===== config.mk =====
export PLATFORM = asap7
export DESIGN_NAME = i2c_master_byte_flat
export DESIGN_NICKNAME = d
export VERILOG_FILES = /design/src/rtl/i2c_master_byte_if.sv /design/src/rtl/i2c_master_byte.sv /design/src/flat_wrapper.sv
export SDC_FILE = /design/constraint.sdc
export NUM_CORES = 1
export LEC_CHECK = 0
export BUFFER_PORTS_ARGS = -buffer_cell BUFx2_ASAP7_75t_R
export CORE_UTILIZATION = 36
export CORNER = BC
export CTS_CLUSTER_SIZE = 14
export DETAILED_ROUTE_END_ITERATION = 7
export PLACE_DENSITY = 0.57
export SYNTH_ARGS = -nofsm -noshare
export SYNTH_HDL_FRONTEND = slang
export SYNTH_SLANG_ARGS = --single-unit
export TNS_END_PERCENT = 30

===== constraint.sdc =====
# times in ps, capacitances in fF
create_clock -name clk -period 234 [get_ports clk]
set_clock_uncertainty 5 [all_clocks]
set_input_delay 46.8 -clock clk [delete_from_list [all_inputs] [get_ports clk]]
set_output_delay 46.8 -clock clk [all_outputs]
set_load 1 [all_outputs]

===== src/rtl/i2c_master_byte_if.sv =====
// Command handshake between a host and the byte-level I2C master.
// The host side uses modport master, the controller uses modport slave.
interface i2c_master_byte_if;
  logic       cmd_valid;
  logic       cmd_ready;
  logic       cmd_start;
  logic       cmd_stop;
  logic       cmd_read;
  logic       cmd_nack;
  logic [7:0] tx_data;
  logic [7:0] rx_data;
  logic       ack_rx;
  logic       done;
  logic       busy;

  modport master (
    output cmd_valid, cmd_start, cmd_stop,
    output cmd_read, cmd_nack, tx_data,
    input  cmd_ready, rx_data, ack_rx,
    input  done, busy
  );

  modport slave (
    input  cmd_valid, cmd_start, cmd_stop,
    input  cmd_read, cmd_nack, tx_data,
    output cmd_ready, rx_data, ack_rx,
    output done, busy
  );
endinterface


===== src/rtl/i2c_master_byte.sv =====
// Byte-level I2C master: optional START, one byte, ACK slot, optional STOP.
// Define I2C_CLK_STRETCH_EN to freeze the q2 quarter while scl_in is low.
module i2c_master_byte #(
  parameter int unsigned CLK_DIV = 25
) (
  input  logic clk,
  input  logic rst,
  input  logic scl_in,
  input  logic sda_in,
  output logic scl_oen,
  output logic sda_oen,
  i2c_master_byte_if.slave cmd
);
  localparam logic [15:0] QMAX = 16'(CLK_DIV - 1);

  typedef enum logic [2:0] {
    S_IDLE, S_START, S_DATA, S_ACK, S_STOP
  } state_t;

  state_t      state;
  state_t      state_n;
  logic [15:0] qcnt;
  logic [1:0]  phase;
  logic [2:0]  bit_cnt;
  logic [7:0]  shreg;
  logic [7:0]  rx_q;
  logic        samp;
  logic        r_stop;
  logic        r_read;
  logic        r_nack;
  logic        busy_q;
  logic        done_q;
  logic        ack_q;
  logic        accept;
  logic        in_bit;
  logic        freeze;
  logic        tick;
  logic        qwrap;

  assign accept = (state == S_IDLE) && cmd.cmd_valid;
  assign in_bit = (state == S_DATA) || (state == S_ACK);

`ifdef I2C_CLK_STRETCH_EN
  assign freeze = in_bit && (phase == 2'd2) && !scl_in;
`else
  assign freeze = 1'b0 & scl_in;
`endif

  assign tick  = (qcnt == QMAX) && !freeze;
  assign qwrap = tick && (phase == 2'd3);

  assign cmd.cmd_ready = (state == S_IDLE);
  assign cmd.rx_data   = rx_q;
  assign cmd.ack_rx    = ack_q;
  assign cmd.done      = done_q;
  assign cmd.busy      = busy_q;

  always_ff @(posedge clk) begin
    if (rst) state <= S_IDLE;
    else     state <= state_n;
  end

  always_comb begin
    state_n = state;
    scl_oen = 1'b1;
    sda_oen = 1'b1;
    unique case (state)
      S_IDLE: begin
        // a bus left open without STOP keeps SCL low
        scl_oen = !busy_q;
        if (accept) begin
          if (cmd.cmd_start || !busy_q) state_n = S_START;
          else                          state_n = S_DATA;
        end
      end
      S_START: begin
        sda_oen = (phase == 2'd0);
        scl_oen = !phase[1];
        if (qwrap) state_n = S_DATA;
      end
      S_DATA: begin
        scl_oen = phase[1];
        sda_oen = r_read | shreg[7];
        if (qwrap && bit_cnt == 3'd7) state_n = S_ACK;
      end
      S_ACK: begin
        scl_oen = phase[1];
        sda_oen = !r_read | r_nack;
        if (qwrap) state_n = r_stop ? S_STOP : S_IDLE;
      end
      S_STOP: begin
        scl_oen = (phase != 2'd0);
        sda_oen = phase[1];
        if (qwrap) state_n = S_IDLE;
      end
      default: state_n = S_IDLE;
    endcase
  end

  always_ff @(posedge clk) begin
    if (rst) begin
      qcnt    <= '0;
      phase   <= '0;
      bit_cnt <= '0;
      shreg   <= '0;
      rx_q    <= '0;
      samp    <= 1'b1;
      r_stop  <= 1'b0;
      r_read  <= 1'b0;
      r_nack  <= 1'b0;
      busy_q  <= 1'b0;
      done_q  <= 1'b0;
      ack_q   <= 1'b1;
    end else begin
      done_q <= 1'b0;
      if (accept) begin
        qcnt    <= '0;
        phase   <= '0;
        bit_cnt <= '0;
        shreg   <= cmd.tx_data;
        r_stop  <= cmd.cmd_stop;
        r_read  <= cmd.cmd_read;
        r_nack  <= cmd.cmd_nack;
        busy_q  <= 1'b1;
      end else if (state != S_IDLE && !freeze) begin
        qcnt <= tick ? '0 : qcnt + 16'd1;
        if (tick) phase <= phase + 2'd1;
        // SDA is taken on the last clk of the SCL-high q2
        if (tick && phase == 2'd2 && in_bit)
          samp <= sda_in;
        if (qwrap && state == S_DATA) begin
          shreg   <= {shreg[6:0], samp};
          bit_cnt <= bit_cnt + 3'd1;
        end
        if (qwrap && ((state == S_ACK && !r_stop)
                      || state == S_STOP)) begin
          done_q <= 1'b1;
          if (r_read) rx_q  <= shreg;
          else        ack_q <= samp;
        end
        if (qwrap && state == S_STOP) busy_q <= 1'b0;
      end
    end
  end
endmodule


===== src/flat_wrapper.sv =====
// flat-port wrapper written by rule: the top's interface ports become plain ports
module i2c_master_byte_flat 
#(
  parameter int unsigned CLK_DIV = 25
)
  (clk, rst, scl_in, sda_in, scl_oen, sda_oen, cmd_cmd_valid, cmd_cmd_start, cmd_cmd_stop, cmd_cmd_read, cmd_cmd_nack, cmd_tx_data, cmd_cmd_ready, cmd_rx_data, cmd_ack_rx, cmd_done, cmd_busy);
  i2c_master_byte_if cmd_i ();
  input  logic clk;
  input  logic rst;
  input  logic scl_in;
  input  logic sda_in;
  output logic scl_oen;
  output logic sda_oen;
  input wire logic [$bits(cmd_i.cmd_valid)-1:0] cmd_cmd_valid;
  input wire logic [$bits(cmd_i.cmd_start)-1:0] cmd_cmd_start;
  input wire logic [$bits(cmd_i.cmd_stop)-1:0] cmd_cmd_stop;
  input wire logic [$bits(cmd_i.cmd_read)-1:0] cmd_cmd_read;
  input wire logic [$bits(cmd_i.cmd_nack)-1:0] cmd_cmd_nack;
  input wire logic [$bits(cmd_i.tx_data)-1:0] cmd_tx_data;
  output wire logic [$bits(cmd_i.cmd_ready)-1:0] cmd_cmd_ready;
  output wire logic [$bits(cmd_i.rx_data)-1:0] cmd_rx_data;
  output wire logic [$bits(cmd_i.ack_rx)-1:0] cmd_ack_rx;
  output wire logic [$bits(cmd_i.done)-1:0] cmd_done;
  output wire logic [$bits(cmd_i.busy)-1:0] cmd_busy;
  assign cmd_i.cmd_valid = cmd_cmd_valid;
  assign cmd_i.cmd_start = cmd_cmd_start;
  assign cmd_i.cmd_stop = cmd_cmd_stop;
  assign cmd_i.cmd_read = cmd_cmd_read;
  assign cmd_i.cmd_nack = cmd_cmd_nack;
  assign cmd_i.tx_data = cmd_tx_data;
  assign cmd_cmd_ready = cmd_i.cmd_ready;
  assign cmd_rx_data = cmd_i.rx_data;
  assign cmd_ack_rx = cmd_i.ack_rx;
  assign cmd_done = cmd_i.done;
  assign cmd_busy = cmd_i.busy;
  i2c_master_byte #(.CLK_DIV(CLK_DIV)) u_core (.clk(clk), .rst(rst), .scl_in(scl_in), .sda_in(sda_in), .scl_oen(scl_oen), .sda_oen(sda_oen), .cmd(cmd_i));
endmodule

===== asap7_excerpts/config.mk =====
# From asap7/config.mk (excerpt)
# The design's config.mk overrides what is set with ?=.
export DONT_USE_CELLS          = *x1p*_ASAP7* *xp*_ASAP7*
export DONT_USE_CELLS          += SDF* ICG*
export IO_PLACER_H             ?= M4
export IO_PLACER_V             ?= M5
export MIN_ROUTING_LAYER       ?= M2
export MIN_CLK_ROUTING_LAYER   ?= M4
export MAX_ROUTING_LAYER       ?= M7

===== asap7_excerpts/tech.lef =====
# From asap7/lef/asap7_tech_1x_201209.lef (excerpt)
LAYER M1
  TYPE ROUTING ;
  DIRECTION VERTICAL ;
  PITCH 0.036 ;
  WIDTH 0.018 ;
END M1
LAYER M2
  TYPE ROUTING ;
  DIRECTION HORIZONTAL ;
  WIDTH 0.018 ;
  PITCH 0.045 0.036 ;
END M2
LAYER M3
  TYPE ROUTING ;
  DIRECTION VERTICAL ;
  PITCH 0.036 ;
  WIDTH 0.018 ;
END M3
LAYER M4
  TYPE ROUTING ;
  DIRECTION HORIZONTAL ;
  PITCH 0.048 ;
  WIDTH 0.024 ;
END M4
LAYER M5
  TYPE ROUTING ;
  DIRECTION VERTICAL ;
  PITCH 0.048 ;
  WIDTH 0.024 ;
END M5
LAYER M6
  TYPE ROUTING ;
  DIRECTION HORIZONTAL ;
  PITCH 0.064 ;
  WIDTH 0.032 ;
END M6
LAYER M7
  TYPE ROUTING ;
  DIRECTION VERTICAL ;
  PITCH 0.064 ;
  WIDTH 0.032 ;
  TYPE ROUTING ;
  DIRECTION VERTICAL ;
END M7
# From asap7/lef/asap7sc7p5t_28_R_1x_220121a.lef (excerpt)
SITE asap7sc7p5t
  CLASS CORE ;
  SIZE 0.054 BY 0.270 ;
END asap7sc7p5t

===== asap7_excerpts/setRC.tcl =====
# From asap7/setRC.tcl (excerpt)
# Resistance in kohm and capacitance in fF, per um of wire. Final timing uses extracted values instead.
set_layer_rc -layer M2 -resistance 4.62311E-02 -capacitance 1.84542E-01
set_layer_rc -layer M3 -resistance 3.63251E-02 -capacitance 1.53955E-01
set_layer_rc -layer M4 -resistance 2.03083E-02 -capacitance 1.89434E-01
set_layer_rc -layer M5 -resistance 1.93005E-02 -capacitance 1.71593E-01
set_layer_rc -layer M6 -resistance 1.18619E-02 -capacitance 1.76146E-01
set_layer_rc -layer M7 -resistance 1.25311E-02 -capacitance 1.47030E-01
set_wire_rc -signal -resistance 3.23151E-02 -capacitance 1.73323E-01
set_wire_rc -clock -resistance 5.13971E-02 -capacitance 1.44549E-01

===== asap7_excerpts/cells.lib =====
/* Parts of the Liberty data used for synthesis and timing (excerpt, values as in the source). It
   holds, for a selection of cell families, the type with the most instances after synthesis (run
   1). Some cells of the worst setup path after synthesis (run 1) are included. Delay tables are
   given for some arcs of that path, cut to the rows and columns near its slews and loads. All files
   have the units and conditions of the first. Everything else is left out. */
/* asap7/lib/NLDM/asap7sc7p5t_INVBUF_RVT_FF_nldm_220122.lib.gz */
library (asap7sc7p5t_INVBUF_RVT_FF_nldm_211120) {
  delay_model : table_lookup;
  capacitive_load_unit (1,ff);
  leakage_power_unit : "1pW";
  time_unit : "1ps";
  voltage_unit : "1V";
  nom_temperature : 0;
  nom_voltage : 0.77;
  operating_conditions (PVT_0P77V_0C) {
    process : 1;
    temperature : 0;
    voltage : 0.77;
  }
  lu_table_template (delay_template_7x7_x1) {
    variable_1 : input_net_transition;
    variable_2 : total_output_net_capacitance;
  }
  cell (BUFx6f_ASAP7_75t_R) {
    area : 0.1458;
    pin (Y) {
      direction : output;
      function : "A";
      timing () {
        related_pin : "A";
        timing_sense : positive_unate;
        timing_type : combinational;
        cell_fall (delay_template_7x7_x1) {
          index_1 ("10, 20");
          index_2 ("5.76, 11.52");
          values ( \
            "14.9841, 17.745", \
            "18.0847, 20.795" \
          );
        }
      }
    }
    pin (A) {
      direction : input;
      capacitance : 1.33316;
      rise_capacitance : 1.33316;
      fall_capacitance : 1.32962;
    }
  }
  cell (INVx1_ASAP7_75t_R) {
    area : 0.04374;
    leakage_power () {
      value : 32.6162;
    }
    pin (Y) {
      direction : output;
      function : "!A";
    }
    pin (A) {
      direction : input;
      capacitance : 0.683716;
      rise_capacitance : 0.683678;
      fall_capacitance : 0.683716;
    }
  }
  cell (INVx3_ASAP7_75t_R) {
    area : 0.0729;
    pin (Y) {
      direction : output;
      function : "!A";
      timing () {
        related_pin : "A";
        timing_sense : negative_unate;
        timing_type : combinational;
        cell_fall (delay_template_7x7_x1) {
          index_1 ("10, 20");
          index_2 ("1.44, 2.88, 5.76");
          values ( \
            "4.88319, 6.47355, 8.99894", \
            "6.05869, 8.23703, 11.5694" \
          );
        }
      }
    }
    pin (A) {
      direction : input;
      capacitance : 1.95945;
      rise_capacitance : 1.95867;
      fall_capacitance : 1.95945;
    }
  }
}
/* asap7/lib/NLDM/asap7sc7p5t_SIMPLE_RVT_FF_nldm_211120.lib.gz */
library (asap7sc7p5t_SIMPLE_RVT_FF_nldm_250407) {
  lu_table_template (delay_template_7x7) {
    variable_1 : input_net_transition;
    variable_2 : total_output_net_capacitance;
  }
  cell (AND3x1_ASAP7_75t_R) {
    area : 0.08748;
    cell_leakage_power : 64.4823;
    leakage_power () {
      value : 64.4823;
    }
    pin (Y) {
      direction : output;
      function : "(A * B * C)";
    }
    pin (A) {
      direction : input;
      capacitance : 0.653322;
      rise_capacitance : 0.652422;
      fall_capacitance : 0.653322;
    }
    pin (B) {
      direction : input;
      capacitance : 0.612447;
      rise_capacitance : 0.612447;
      fall_capacitance : 0.601276;
    }
    pin (C) {
      direction : input;
      capacitance : 0.645417;
      rise_capacitance : 0.645417;
      fall_capacitance : 0.633478;
    }
  }
  cell (AND3x2_ASAP7_75t_R) {
    area : 0.10206;
    pin (Y) {
      direction : output;
      function : "(A * B * C)";
      timing () {
        related_pin : "C";
        timing_sense : positive_unate;
        timing_type : combinational;
        cell_rise (delay_template_7x7) {
          index_1 ("10, 20, 40");
          index_2 ("1.44, 2.88, 5.76");
          values ( \
            "21.5565, 24.4839, 29.3456", \
            "22.8341, 25.763, 30.6164", \
            "24.8464, 27.8319, 32.7705" \
          );
        }
      }
    }
    pin (A) {
      direction : input;
      capacitance : 0.654126;
      rise_capacitance : 0.653265;
      fall_capacitance : 0.654126;
    }
    pin (B) {
      direction : input;
      capacitance : 0.612335;
      rise_capacitance : 0.612335;
      fall_capacitance : 0.60135;
    }
    pin (C) {
      direction : input;
      capacitance : 0.645518;
      rise_capacitance : 0.645518;
      fall_capacitance : 0.633676;
    }
  }
  cell (NAND2x1_ASAP7_75t_R) {
    area : 0.08748;
    pin (Y) {
      direction : output;
      function : "(!A) + (!B)";
      timing () {
        related_pin : "B";
        timing_sense : negative_unate;
        timing_type : combinational;
        cell_rise (delay_template_7x7) {
          index_1 ("10, 20, 40");
          index_2 ("0.72, 1.44, 2.88");
          values ( \
            "7.80387, 9.91639, 13.8902", \
            "10.0462, 12.84, 17.2648", \
            "13.3297, 16.99, 22.7989" \
          );
        }
      }
    }
    pin (A) {
      direction : input;
      capacitance : 1.07898;
      rise_capacitance : 1.07898;
      fall_capacitance : 1.04531;
    }
    pin (B) {
      direction : input;
      capacitance : 1.08055;
      rise_capacitance : 1.07894;
      fall_capacitance : 1.08055;
    }
  }
  cell (OR2x6_ASAP7_75t_R) {
    area : 0.17496;
    pin (Y) {
      direction : output;
      function : "(A) + (B)";
      timing () {
        related_pin : "B";
        timing_sense : positive_unate;
        timing_type : combinational;
        cell_rise (delay_template_7x7) {
          index_1 ("10, 20, 40");
          index_2 ("2.88, 5.76");
          values ( \
            "16.9818, 18.8689", \
            "20.0821, 21.959", \
            "24.8918, 26.8262" \
          );
        }
      }
    }
    pin (A) {
      direction : input;
      capacitance : 1.11296;
      rise_capacitance : 1.11296;
      fall_capacitance : 1.11205;
    }
    pin (B) {
      direction : input;
      capacitance : 1.10821;
      rise_capacitance : 1.08337;
      fall_capacitance : 1.10821;
    }
  }
  cell (OR3x1_ASAP7_75t_R) {
    area : 0.08748;
    cell_leakage_power : 72.8067;
    leakage_power () {
      value : 72.8067;
    }
    pin (Y) {
      direction : output;
      function : "(A) + (B) + (C)";
    }
    pin (A) {
      direction : input;
      capacitance : 0.653695;
      rise_capacitance : 0.653695;
      fall_capacitance : 0.652467;
    }
    pin (B) {
      direction : input;
      capacitance : 0.613187;
      rise_capacitance : 0.60146;
      fall_capacitance : 0.613187;
    }
    pin (C) {
      direction : input;
      capacitance : 0.646268;
      rise_capacitance : 0.633163;
      fall_capacitance : 0.646268;
    }
  }
}
/* asap7/lib/NLDM/asap7sc7p5t_SEQ_RVT_FF_nldm_220123.lib */
library (asap7sc7p5t_SEQ_RVT_FF_nldm_220123) {
  lu_table_template (delay_template_7x7) {
    variable_1 : input_net_transition;
    variable_2 : total_output_net_capacitance;
  }
  cell (DFFHQNx1_ASAP7_75t_R) {
    area : 0.2916;
    leakage_power () {
      value : 150.698;
    }
    pin (QN) {
      direction : output;
      function : "IQN";
      timing () {
        related_pin : "CLK";
        timing_sense : non_unate;
        timing_type : rising_edge;
        cell_fall (delay_template_7x7) {
          index_1 ("5, 10");
          index_2 ("2.88, 5.76");
          values ( \
            "41.5655, 50.4255", \
            "43.095, 51.954" \
          );
        }
      }
    }
    pin (CLK) {
      direction : input;
      capacitance : 0.52201;
      rise_capacitance : 0.517449;
      fall_capacitance : 0.52201;
    }
    pin (D) {
      direction : input;
      capacitance : 0.62135;
      rise_capacitance : 0.62135;
      fall_capacitance : 0.619256;
    }
    ff (IQN,IQNN) {
      clocked_on : "CLK";
      next_state : "!D";
    }
  }
}

Cells and area after synthesis (run 1), for the excerpt's cell types
Instances and area
  DFFHQNx1: number 47, area of all instances 13.705 µm²
  INVx1: number 32, area of all instances 1.400 µm²
  OR3x1: number 31, area of all instances 2.712 µm²
  AND3x1: number 27, area of all instances 2.362 µm²
  NAND2x1: number 14, area of all instances 1.225 µm²
  BUFx6f: number 2, area of all instances 0.292 µm²
  AND3x2: number 2, area of all instances 0.204 µm²
  OR2x6: number 1, area of all instances 0.175 µm²
  INVx3: number 1, area of all instances 0.073 µm²
  other types (20): number 126, area of all instances 13.180 µm²
  all cells: number 283, area of all instances 35.327 µm²

Worst setup path after synthesis (run 1), arc by arc
Ideal clock, no wire load.
Launch
  kind: register -> register
  clock arrival at the launching flip-flop: 0.0 ps
Arcs
  DFFHQNx1: arc CLK->QN, transitions rise->fall, input slew 0.0 ps, fanout 6, output load 4.99 fF, cell delay 46.5 ps
  NAND2x2: arc A->Y, transitions fall->rise, input slew 34.6 ps, fanout 5, output load 4.85 fF, cell delay 21.6 ps
  OR2x6: arc B->Y, transitions rise->rise, input slew 25.4 ps, fanout 5, output load 5.03 fF, cell delay 22.8 ps
  INVx3: arc A->Y, transitions rise->fall, input slew 10.2 ps, fanout 3, output load 1.67 fF, cell delay 5.2 ps
  OR5x1: arc D->Y, transitions fall->fall, input slew 5.7 ps, fanout 2, output load 1.94 fF, cell delay 36.1 ps
  BUFx6f: arc A->Y, transitions fall->fall, input slew 18.1 ps, fanout 10, output load 7.43 fF, cell delay 18.3 ps
  OR5x1: arc E->Y, transitions fall->fall, input slew 10.0 ps, fanout 2, output load 1.68 fF, cell delay 36.4 ps
  NAND2x1: arc B->Y, transitions fall->rise, input slew 16.9 ps, fanout 1, output load 0.65 fF, cell delay 9.1 ps
  AND3x2: arc C->Y, transitions rise->rise, input slew 12.8 ps, fanout 1, output load 0.62 fF, cell delay 20.2 ps
At the end point
  arrival time: 216.2 ps
  data required time: 213.8 ps
  setup slack: -2.4 ps

==> flow_metrics.env, run 1 <==
export IMPL_synth_area_top_cells="DFFHQNx1 39%, OR3x1 7.7%, AND3x1 6.7%"
export IMPL_slew_headroom=0.799
export IMPL_cellPowerDensity_nw_per_um2=22200
export IMPL_antennaDiodeCount=0
export IMPL_r2r_start="u_core.state[1]"
export IMPL_overflow=0
export IMPL_grt_usage=0.0596
export IMPL_cts_max_level=2
export IMPL_synth_nets=300
export IMPL_regArea_um2=13.7
export IMPL_start_util=0.370
export IMPL_async_flop_share=0
export IMPL_p_switching_mw=0.301
export IMPL_die_w_um=11.9
export IMPL_leakagePower_nw=27.9
export IMPL_post_route_period_util=1.04
export IMPL_yosysMostFrequentCell="DFFHQNx1"
export IMPL_io_buffers=29
export IMPL_outcome="complete, but fails checks"
export IMPL_gp_congestion=0.537
export IMPL_cts_hold_fix_buffers=0
export IMPL_num_fill_cells=511
export IMPL_drive_gt1_frac=0.334
export IMPL_synth_cells=283
export IMPL_ir_worst_vdd_v=0.00468
export IMPL_maxCapViolCount=0
export IMPL_cts_buffers=5
export IMPL_holdCritPathClass="in -> reg"
export IMPL_grt_max_degree=33
export IMPL_cpPeakStageDelay_ps=50
export IMPL_drtIter0Drc=64
export IMPL_max_freq_mhz=4100
export IMPL_intPower_mw=0.618
export IMPL_finalCriticalPeriod_ps=244
export IMPL_whs_endpoint="u_core.r_stop"
export IMPL_worstPathRequired_ps=182
export IMPL_multi_input_area_um2=18.8
export IMPL_vias_per_cell=6.59
export IMPL_rows=36
export IMPL_synthFlopType="DFFHQNx1"
export IMPL_synth_seq_area_share=0.388
export IMPL_worst_path_most_repeated_cell="BUFx6f"
export IMPL_root_buffer="BUFx2"
export IMPL_power_frac_seq=0.406
export IMPL_dp_hpwl_um=469
export IMPL_hold_violations=0
export IMPL_cts_sinks=47
export IMPL_crit_chain="BUFx6f > NAND2x2 > BUFx6f > XNOR2x2 > OR4x1 > BUFx3"
export IMPL_avgSynthCellArea_um2=0.125
export IMPL_cp_buffers_inverters=3
export IMPL_synth_distinct_cells=29
export IMPL_synth_top_cells_by_count="47 x DFFHQNx1, 32 x INVx1, 31 x OR3x1"
export IMPL_slowest_stage="DFFHQNx2"
export IMPL_crit_fanout=2
export IMPL_reg2regPathDepth=8
export IMPL_nNetsFinal=343
export IMPL_io_pins=31
export IMPL_cp_arrival_ps=192
export IMPL_grt_pass1_vias=2460
export IMPL_cts_buffer_depth=2
export IMPL_path_class="reg -> out"
export IMPL_final_max_slew_viol_count=0
export IMPL_wirelength_um=663
export IMPL_cts_tree="done"
export IMPL_via_count=2623
export IMPL_violations="setup timing"
export IMPL_critPathTopFamily="flip-flops"
export IMPL_yosys_warnings=1
export IMPL_grt_pass1_wl_um=1100
export IMPL_areaGrowthSynthToFinish_pct=17.1
export IMPL_synth_seq_cells=47
export IMPL_setup_slack_ps=-10.0
export IMPL_synth_cell_area_um2=35.3
export IMPL_worst_slew_pin_slew_ps=64.2
export IMPL_hold_depth=2
export IMPL_yosysTopAreaCell="DFFHQNx1"
export IMPL_clkPwrFrac=0.179
export IMPL_die_area_um2=142
export IMPL_cp_end_kind="output pin"
export IMPL_clk_latency_ps=41
export IMPL_wl_per_cell_um=1.67
export IMPL_reg2reg_slack_ps=0.4
export IMPL_drc=0
export IMPL_die_y_um=11.9
export IMPL_pre_cts_ws_ps=9.05
export IMPL_clk_pin_slew_ps=30
export IMPL_first_pass_iters=4
export IMPL_setup_tns_ps=-16.7
export IMPL_synth_top_cell_area_share=0.388
export IMPL_setup_viol=2
export IMPL_r2r_end="u_core.qcnt[11]"
export IMPL_netSwitchingFraction=0.327
export IMPL_ant_nets=0
export IMPL_p_comb_frac=0.415
export IMPL_hp_start="cmd_cmd_stop"
export IMPL_critPathLaunchType="flip-flop"
export IMPL_core_area_um2=95.5
export IMPL_rsz0062_at_grt="true"
==> worst max-delay path by stage <==
stage / from / end / slack, ps / cells past startpoint
after floorplan: u_core.state[0] / u_core.qcnt[11] / 0.5 / 9
after global placement: u_core.state[1] / u_core.qcnt[14] / 9 / 7
after detailed placement: u_core.state[1] / u_core.qcnt[11] / 9 / 7
after CTS: u_core.state[1] / sda_oen / -10 / 6
after global routing: u_core.state[1] / sda_oen / -15 / 6
final: u_core.state[1] / sda_oen / -10 / 6
==> through the flow <==
stage	std cells	util	hold slack [ps]	power [mW]	cell area, um^2
after floorplan	283	-	40.2	0.662	35.3
after global placement	388	0.419	42.6	0.727	40.0
after detailed placement	388	0.419	43.2	0.726	40.0
after CTS	398	0.433	18.1	0.918	41.3
after global routing	398	0.433	17.0	0.949	41.4
final	398	0.433	18.3	0.919	41.4
==> registers in the layout, summed over array words and instances, names as in the netlist <==
signal,flops
u_core.shreg,8
u_core.phase,2
u_core.cmd.busy,1
u_core.cmd.ack_rx,1
u_core.samp,1
u_core.state,3
u_core.bit_cnt,3
u_core.r_stop,1
u_core.qcnt,16
u_core.cmd.done,1
u_core.cmd.rx_data,8
u_core.r_read,1
u_core.r_nack,1
==> metal layers <==
| layer | GRT usage | vias to the layer above | wire, um |
|---|---|---|---|
| M7 | 0 | - | 0 |
| M6 | 0 | 0 | 0 |
| M1 | - | 1084 | - |
| M5 | 0.0153 | 0 | 18 |
| M2 | 0.135 | 1397 | 264 |
| M4 | 0.0171 | 24 | 48 |
| M3 | 0.122 | 118 | 331 |
==> cell usage in the layout (no fill, tap or decap), drive strengths merged, types with 5 or more instances in the layout <==
master  netlist  final
OR3          31     31
OR4           7      7
AO21          9      9
OAI21         8      8
INV          33     33
AND3         29     29
BUF          16     59
NAND2        15     15
OR2           5      5
AND2          8      8
OA211        15     15
XNOR2         5      5
NOR2         12     12
AND4         16     16
AND5          6      6
DFFHQN       47     47
OA21          7      7
==> logic make-up after synthesis <==
logic type      count (synthesis)  synth area share
compound gates                 45             0.140
xor+xnor                        8            0.0363
buf+inv                        49            0.0792
flops                          47             0.388
simple gates                  134             0.357
==> power groups by stage <==
stage	sequential (mW)	clock [mW]	combinational (mW)
after floorplan	0.386	0	0.277
final	0.373	0.164	0.382
after global placement	0.386	0	0.341
after detailed placement	0.385	0	0.341
after CTS	0.373	0.167	0.378
after global routing	0.375	0.175	0.399
==> repair_timing <==
action | CTS | global route
hold endpoints to repair | 0 | 0
pin swaps | 2 | 1
resized for setup | 8 | 2
endpoints found under the setup margin | 2 | 5
setup buffers | 3 | 0
==> cell type report <==
| class | instances | area share |
|---|---|---|
| multi-input cells | 187 | 0.455 |
| flip-flops and latches | 47 | 0.332 |
| repair buffers | 52 | 0.109 |
| well taps | 72 | 0.0507 |
| inverters | 33 | 0.0363 |
| clock buffers | 7 | 0.0173 |
==> worst register-to-register path: stages (launching register included) <==
cell and delay, ps:
DFFHQNx2 50, BUFx6f 16, NAND2x2 8, OR2x6 21
INVx3 7, OR5x2 46, OR5x1 42, NAND2x1 10
AND3x2 20
Power figures use the tool's default switching activity.
==> inputs of run 2 (changes only) <==
Settings changed: CORE_MARGIN set to 2.
==> flow_metrics.env, run 2 (synthesis gave the netlist of run 1 again) <==
export IMPL_wl_per_cell_um=1.73
export IMPL_wl_m4_um=34
export IMPL_die_w_um=13.9
export IMPL_ant_nets=0
export IMPL_setup_slack_ps=-11.5
export IMPL_io_buffers=29
export IMPL_whs_endpoint="u_core.r_stop"
export IMPL_worst_slew_pin_slew_ps=60.7
export IMPL_cts_buffer_depth=2
export IMPL_crit_fanout=8
export IMPL_first_pass_iters=2
export IMPL_grt_util_m4=0.0128
export IMPL_cts_buffers=5
export IMPL_power_mw=0.941
export IMPL_wirelength_um=699
export IMPL_vias_per_cell=6.47
export IMPL_nNetsFinal=347
export IMPL_hold_depth=2
export IMPL_clk_pin_slew_ps=36
export IMPL_drc=0
export IMPL_die_y_um=13.9
export IMPL_ir_worst_vdd_v=0.00569
export IMPL_final_max_slew_viol_count=0
export IMPL_use_m3=0.0869
export IMPL_hold_violations=0
export IMPL_reg2regPathDepth=9
export IMPL_cts_tree="done"
export IMPL_r2r_end="u_core.qcnt[11]"
export IMPL_hp_start="cmd_cmd_stop"
export IMPL_netSwitchingFraction=0.339
export IMPL_top_usage_layer="M2"
export IMPL_maxCapViolCount=0
export IMPL_cts_sinks=47
export IMPL_wl_m2_um=303
export IMPL_num_fill_cells=510
export IMPL_clkPwrFrac=0.193
export IMPL_worstPathRequired_ps=182
export IMPL_p_comb_frac=0.411
export IMPL_p_switching_mw=0.319
export IMPL_post_route_period_util=1.05
export IMPL_grt_pass1_vias=2463
export IMPL_largest_reg_flops=16
export IMPL_top_register="u_core.qcnt"
export IMPL_critPathLaunchType="flip-flop"
export IMPL_io_pins=31
export IMPL_clk_latency_ps=44
export IMPL_cts_max_level=2
export IMPL_final_common_cell="DFFHQNx1"
export IMPL_grt_max_degree=33
export IMPL_cp_arrival_ps=194
export IMPL_intPower_mw=0.622
export IMPL_dp_hpwl_um=498
export IMPL_areaGrowthSynthToFinish_pct=18.5
export IMPL_gp_congestion=0.559
export IMPL_gr_usage_m2=0.0984
export IMPL_root_buffer="BUFx2"
export IMPL_r2r_start="u_core.state[1]"
export IMPL_holdCritPathClass="in -> reg"
export IMPL_reg2reg_slack_ps=7
export IMPL_drtIter0Drc=77
export IMPL_grt_pass1_wl_um=1130
export IMPL_leakagePower_nw=28.5
export IMPL_routed_wl_m3_um=338
export IMPL_path_class="reg -> out"
export IMPL_overflow=0
export IMPL_whs_ps=15.5
export IMPL_outcome="complete, but fails checks"
export IMPL_die_area_um2=193
export IMPL_via_count=2608
export IMPL_antennaDiodeCount=0
export IMPL_setup_viol=2
export IMPL_layout_common_cells="46 x DFFHQNx1, 34 x BUFx2, 31 x INVx1, 31 x OR3x1, 27 x AND3x1"
export IMPL_pre_cts_ws_ps=9.83
export IMPL_slew_headroom=0.810
export IMPL_finalCriticalPeriod_ps=246
export IMPL_cp_end_kind="output pin"
export IMPL_drive_gt1_frac=0.344
export IMPL_grt_usage=0.0436
export IMPL_cts_hold_fix_buffers=0
export IMPL_power_frac_seq=0.396
export IMPL_rows=36
export IMPL_max_freq_mhz=4070
export IMPL_violations="setup timing"
export IMPL_start_util=0.370
export IMPL_cellPowerDensity_nw_per_um2=22500
export IMPL_core_area_um2=95.5
export IMPL_rsz0062_at_grt="true"
==> run 2: cell types whose count changed in the layout (fill, tap and decap cells not counted), sizes merged <==
cell,previous run,this run
BUF,59,62
INV,33,35
==> run 2: layer usage <==
layer  share of wire  up-vias
M7                 0        -
M3              0.48       94
M1                 -     1093
M5             0.033        0
M2              0.43     1400
M6                 0        0
M4             0.049       21
==> run 2: worst max-delay path by stage <==
stage | start | endpoint | slack (ps)
6_report | u_core.state[1] | sda_oen | -12
5_1_grt | u_core.state[1] | sda_oen | -19
4_1_cts | u_core.state[1] | sda_oen | -13
3_5_place_dp | u_core.qcnt[1] | u_core.cmd.rx_data[4] | 10
3_3_place_gp | u_core.qcnt[1] | u_core.cmd.rx_data[2] | 10
2_1_floorplan | u_core.state[0] | u_core.qcnt[11] | 0.5
==> run 2: what timing repair did <==
action                                  4_1_cts  5_1_grt
endpoints found under the setup margin        2       14
setup buffers                                 3        5
resized for setup                             5        2
pin swaps                                     2        3
gates cloned                                  0        1
==> run 2: power groups by stage <==
stage | Clock (mW) | Combinational (mW) | Sequential, mW
3_3_place_gp | 0 | 0.342 | 0.385
4_1_cts | 0.185 | 0.372 | 0.373
3_5_place_dp | 0 | 0.341 | 0.386
6_report | 0.182 | 0.387 | 0.372
2_1_floorplan | 0 | 0.277 | 0.386
5_1_grt | 0.193 | 0.405 | 0.375
==> run 2: cell type report <==
type	instances	area [um^2]	share of cell area
Timing Repair Buffer	56	4.83	0.115
Inverter	33	1.50	0.0359
Clock inverter	2	0.233	0.00557
Sequential cell	47	13.7	0.328
Clock buffer	6	0.598	0.0143
Tap cell	72	2.10	0.0502
Multi-Input combinational cell	187	18.9	0.451
==> run 2: critical path, cell delays in order, from the launching register on <==
cell and delay [ps]:
DFFHQNx2 47, BUFx3 18, INVx3 10, OA21x2 14, OA211x2 21, OR4x1 26, BUFx2 15
==> run 2: per-stage QoR <==
stage                     utilization  area [um^2]  TNS, ps  std cells
after floorplan                     -         35.3        0        283
after global routing            0.438         41.9    -33.5        403
after global placement          0.418         39.9        0        386
after detailed placement        0.418         39.9        0        386
final                           0.438         41.9    -18.8        403
after CTS                       0.431         41.2    -21.6        397
==> inputs of run 3 (changes only) <==
Settings changed: PLACE_DENSITY 0.57 to 0.54.
==> flow_metrics.env, run 3 (synthesis gave the netlist of run 1 again) <==
export IMPL_die_area_um2=193
export IMPL_clkPwrFrac=0.208
export IMPL_clk_latency_ps=43
export IMPL_grt_pass1_vias=2445
export IMPL_rows=36
export IMPL_ant_nets=0
export IMPL_drive_gt1_frac=0.334
export IMPL_cp_arrival_ps=195
export IMPL_final_max_slew_viol_count=0
export IMPL_maxCapViolCount=0
export IMPL_cp_end_kind="output pin"
export IMPL_p_switching_mw=0.313
export IMPL_hold_depth=2
export IMPL_areaGrowthSynthToFinish_pct=17.6
export IMPL_grt_pass1_wl_um=1170
export IMPL_post_route_period_util=1.06
export IMPL_power_mw=0.959
export IMPL_cts_max_level=2
export IMPL_intPower_mw=0.646
export IMPL_cts_tree="done"
export IMPL_reg2reg_slack_ps=-1
export IMPL_largest_reg_flops=16
export IMPL_power_frac_seq=0.389
export IMPL_num_fill_cells=531
export IMPL_nNetsFinal=342
export IMPL_p_comb_frac=0.403
export IMPL_root_buffer="BUFx2"
export IMPL_gp_congestion=0.552
export IMPL_hold_violations=0
export IMPL_wirelength_um=694
export IMPL_setup_viol=3
export IMPL_path_class="reg -> out"
export IMPL_cts_sinks=47
export IMPL_dp_cells=387
export IMPL_whs_ps=15.9
export IMPL_cts_hold_fix_buffers=0
export IMPL_holdCritPathClass="in -> reg"
export IMPL_top_register="u_core.qcnt"
export IMPL_worst_slew_pin_slew_ps=64.4
export IMPL_die_w_um=13.9
export IMPL_worstPathRequired_ps=182
export IMPL_r2r_start="u_core.state[1]"
export IMPL_finalCriticalPeriod_ps=247
export IMPL_critPathLaunchType="flip-flop"
export IMPL_via_count=2571
export IMPL_max_freq_mhz=4040
export IMPL_drtIter0Drc=82
export IMPL_hp_start="rst"
export IMPL_ir_worst_vdd_v=0.00549
export IMPL_clk_pin_slew_ps=35
export IMPL_cellPowerDensity_nw_per_um2=23100
export IMPL_outcome="complete, but fails checks"
export IMPL_r2r_end="u_core.qcnt[14]"
export IMPL_netSwitchingFraction=0.327
export IMPL_vias_per_cell=6.46
export IMPL_setup_slack_ps=-13.2
export IMPL_die_y_um=13.9
export IMPL_rsz0062_at_grt="true"
export IMPL_fin_cells=398
export IMPL_cts_buffers=5
export IMPL_slew_headroom=0.799
export IMPL_violations="setup timing"
export IMPL_final_common_cell="DFFHQNx1"
export IMPL_io_pins=31
export IMPL_drc=0
export IMPL_reg2regPathDepth=8
export IMPL_layout_common_cells="46 x DFFHQNx1, 31 x INVx1, 31 x OR3x1, 31 x BUFx2, 27 x AND3x1"
export IMPL_grt_max_degree=33
export IMPL_wl_per_cell_um=1.74
export IMPL_dp_hpwl_um=511
export IMPL_overflow=0
export IMPL_start_util=0.370
export IMPL_whs_endpoint="u_core.state[2]"
export IMPL_core_area_um2=95.5
export IMPL_grt_usage=0.0447
export IMPL_antennaDiodeCount=0
export IMPL_crit_fanout=3
export IMPL_first_pass_iters=3
export IMPL_leakagePower_nw=27.9
export IMPL_io_buffers=29
export IMPL_cts_buffer_depth=2
export IMPL_pre_cts_ws_ps=10.2
## run 3: cell count changes in the layout (fill, tap and decap cells not counted), sizes merged
cell and delta:
BUF -5
## run 3: metrics by stage
stage          TNS [ps]  utilization  cell area [um^2]
5_1_grt           -59.3        0.435              41.5
4_1_cts           -28.2        0.434              41.5
3_3_place_gp          0        0.418              39.9
2_1_floorplan         0            -              35.3
6_report          -26.4        0.435              41.5
3_5_place_dp          0        0.418              39.9
## run 3: layer usage
metal | vias up | wire [um] | GRT usage
M7 | - | 0 | 0
M6 | 0 | 0 | 0
M5 | 0 | 22 | 0.0131
M4 | 23 | 34 | 0.0130
M3 | 81 | 334 | 0.0866
M2 | 1384 | 303 | 0.105
M1 | 1083 | - | -
## run 3: critical path: stages, from the launching register on
cell	delay, ps
DFFHQNx2	49
BUFx3	17
NAND2x2	9
BUFx6f	14
XNOR2x2	25
OR4x1	24
BUFx3	14
## run 3: how the worst max path moves through the flow
stage | startpoint | endpoint | slack, ps
detailed placement | u_core.state[1] | u_core.qcnt[14] | 10
global placement | u_core.state[1] | u_core.qcnt[11] | 10
global route | u_core.state[1] | sda_oen | -22
CTS | u_core.state[1] | sda_oen | -15
floorplan | u_core.state[0] | u_core.qcnt[11] | 0.5
finish | u_core.state[1] | sda_oen | -13
## run 3: area by class of cell
class | instances | area (um^2) | share of cell area
clock buffer | 6 | 0.802 | 0.0193
clock inverter | 2 | 0.146 | 0.00351
inverter | 33 | 1.50 | 0.0362
multi-input combinational | 187 | 18.8 | 0.453
sequential | 47 | 13.7 | 0.330
tap | 72 | 2.10 | 0.0505
timing repair buffer | 51 | 4.43 | 0.107
## run 3: repair_timing
item	CTS	global route
gates resized for setup	10	4
setup endpoints to repair	2	6
pin swaps	3	3
setup buffers	3	0
## run 3: power groups by stage
stage / combinational, mW / sequential, mW / clock [mW]
finish: 0.387 / 0.374 / 0.199
global route: 0.406 / 0.376 / 0.210
CTS: 0.382 / 0.374 / 0.203
detailed placement: 0.346 / 0.387 / 0
global placement: 0.346 / 0.387 / 0
floorplan: 0.277 / 0.386 / 0
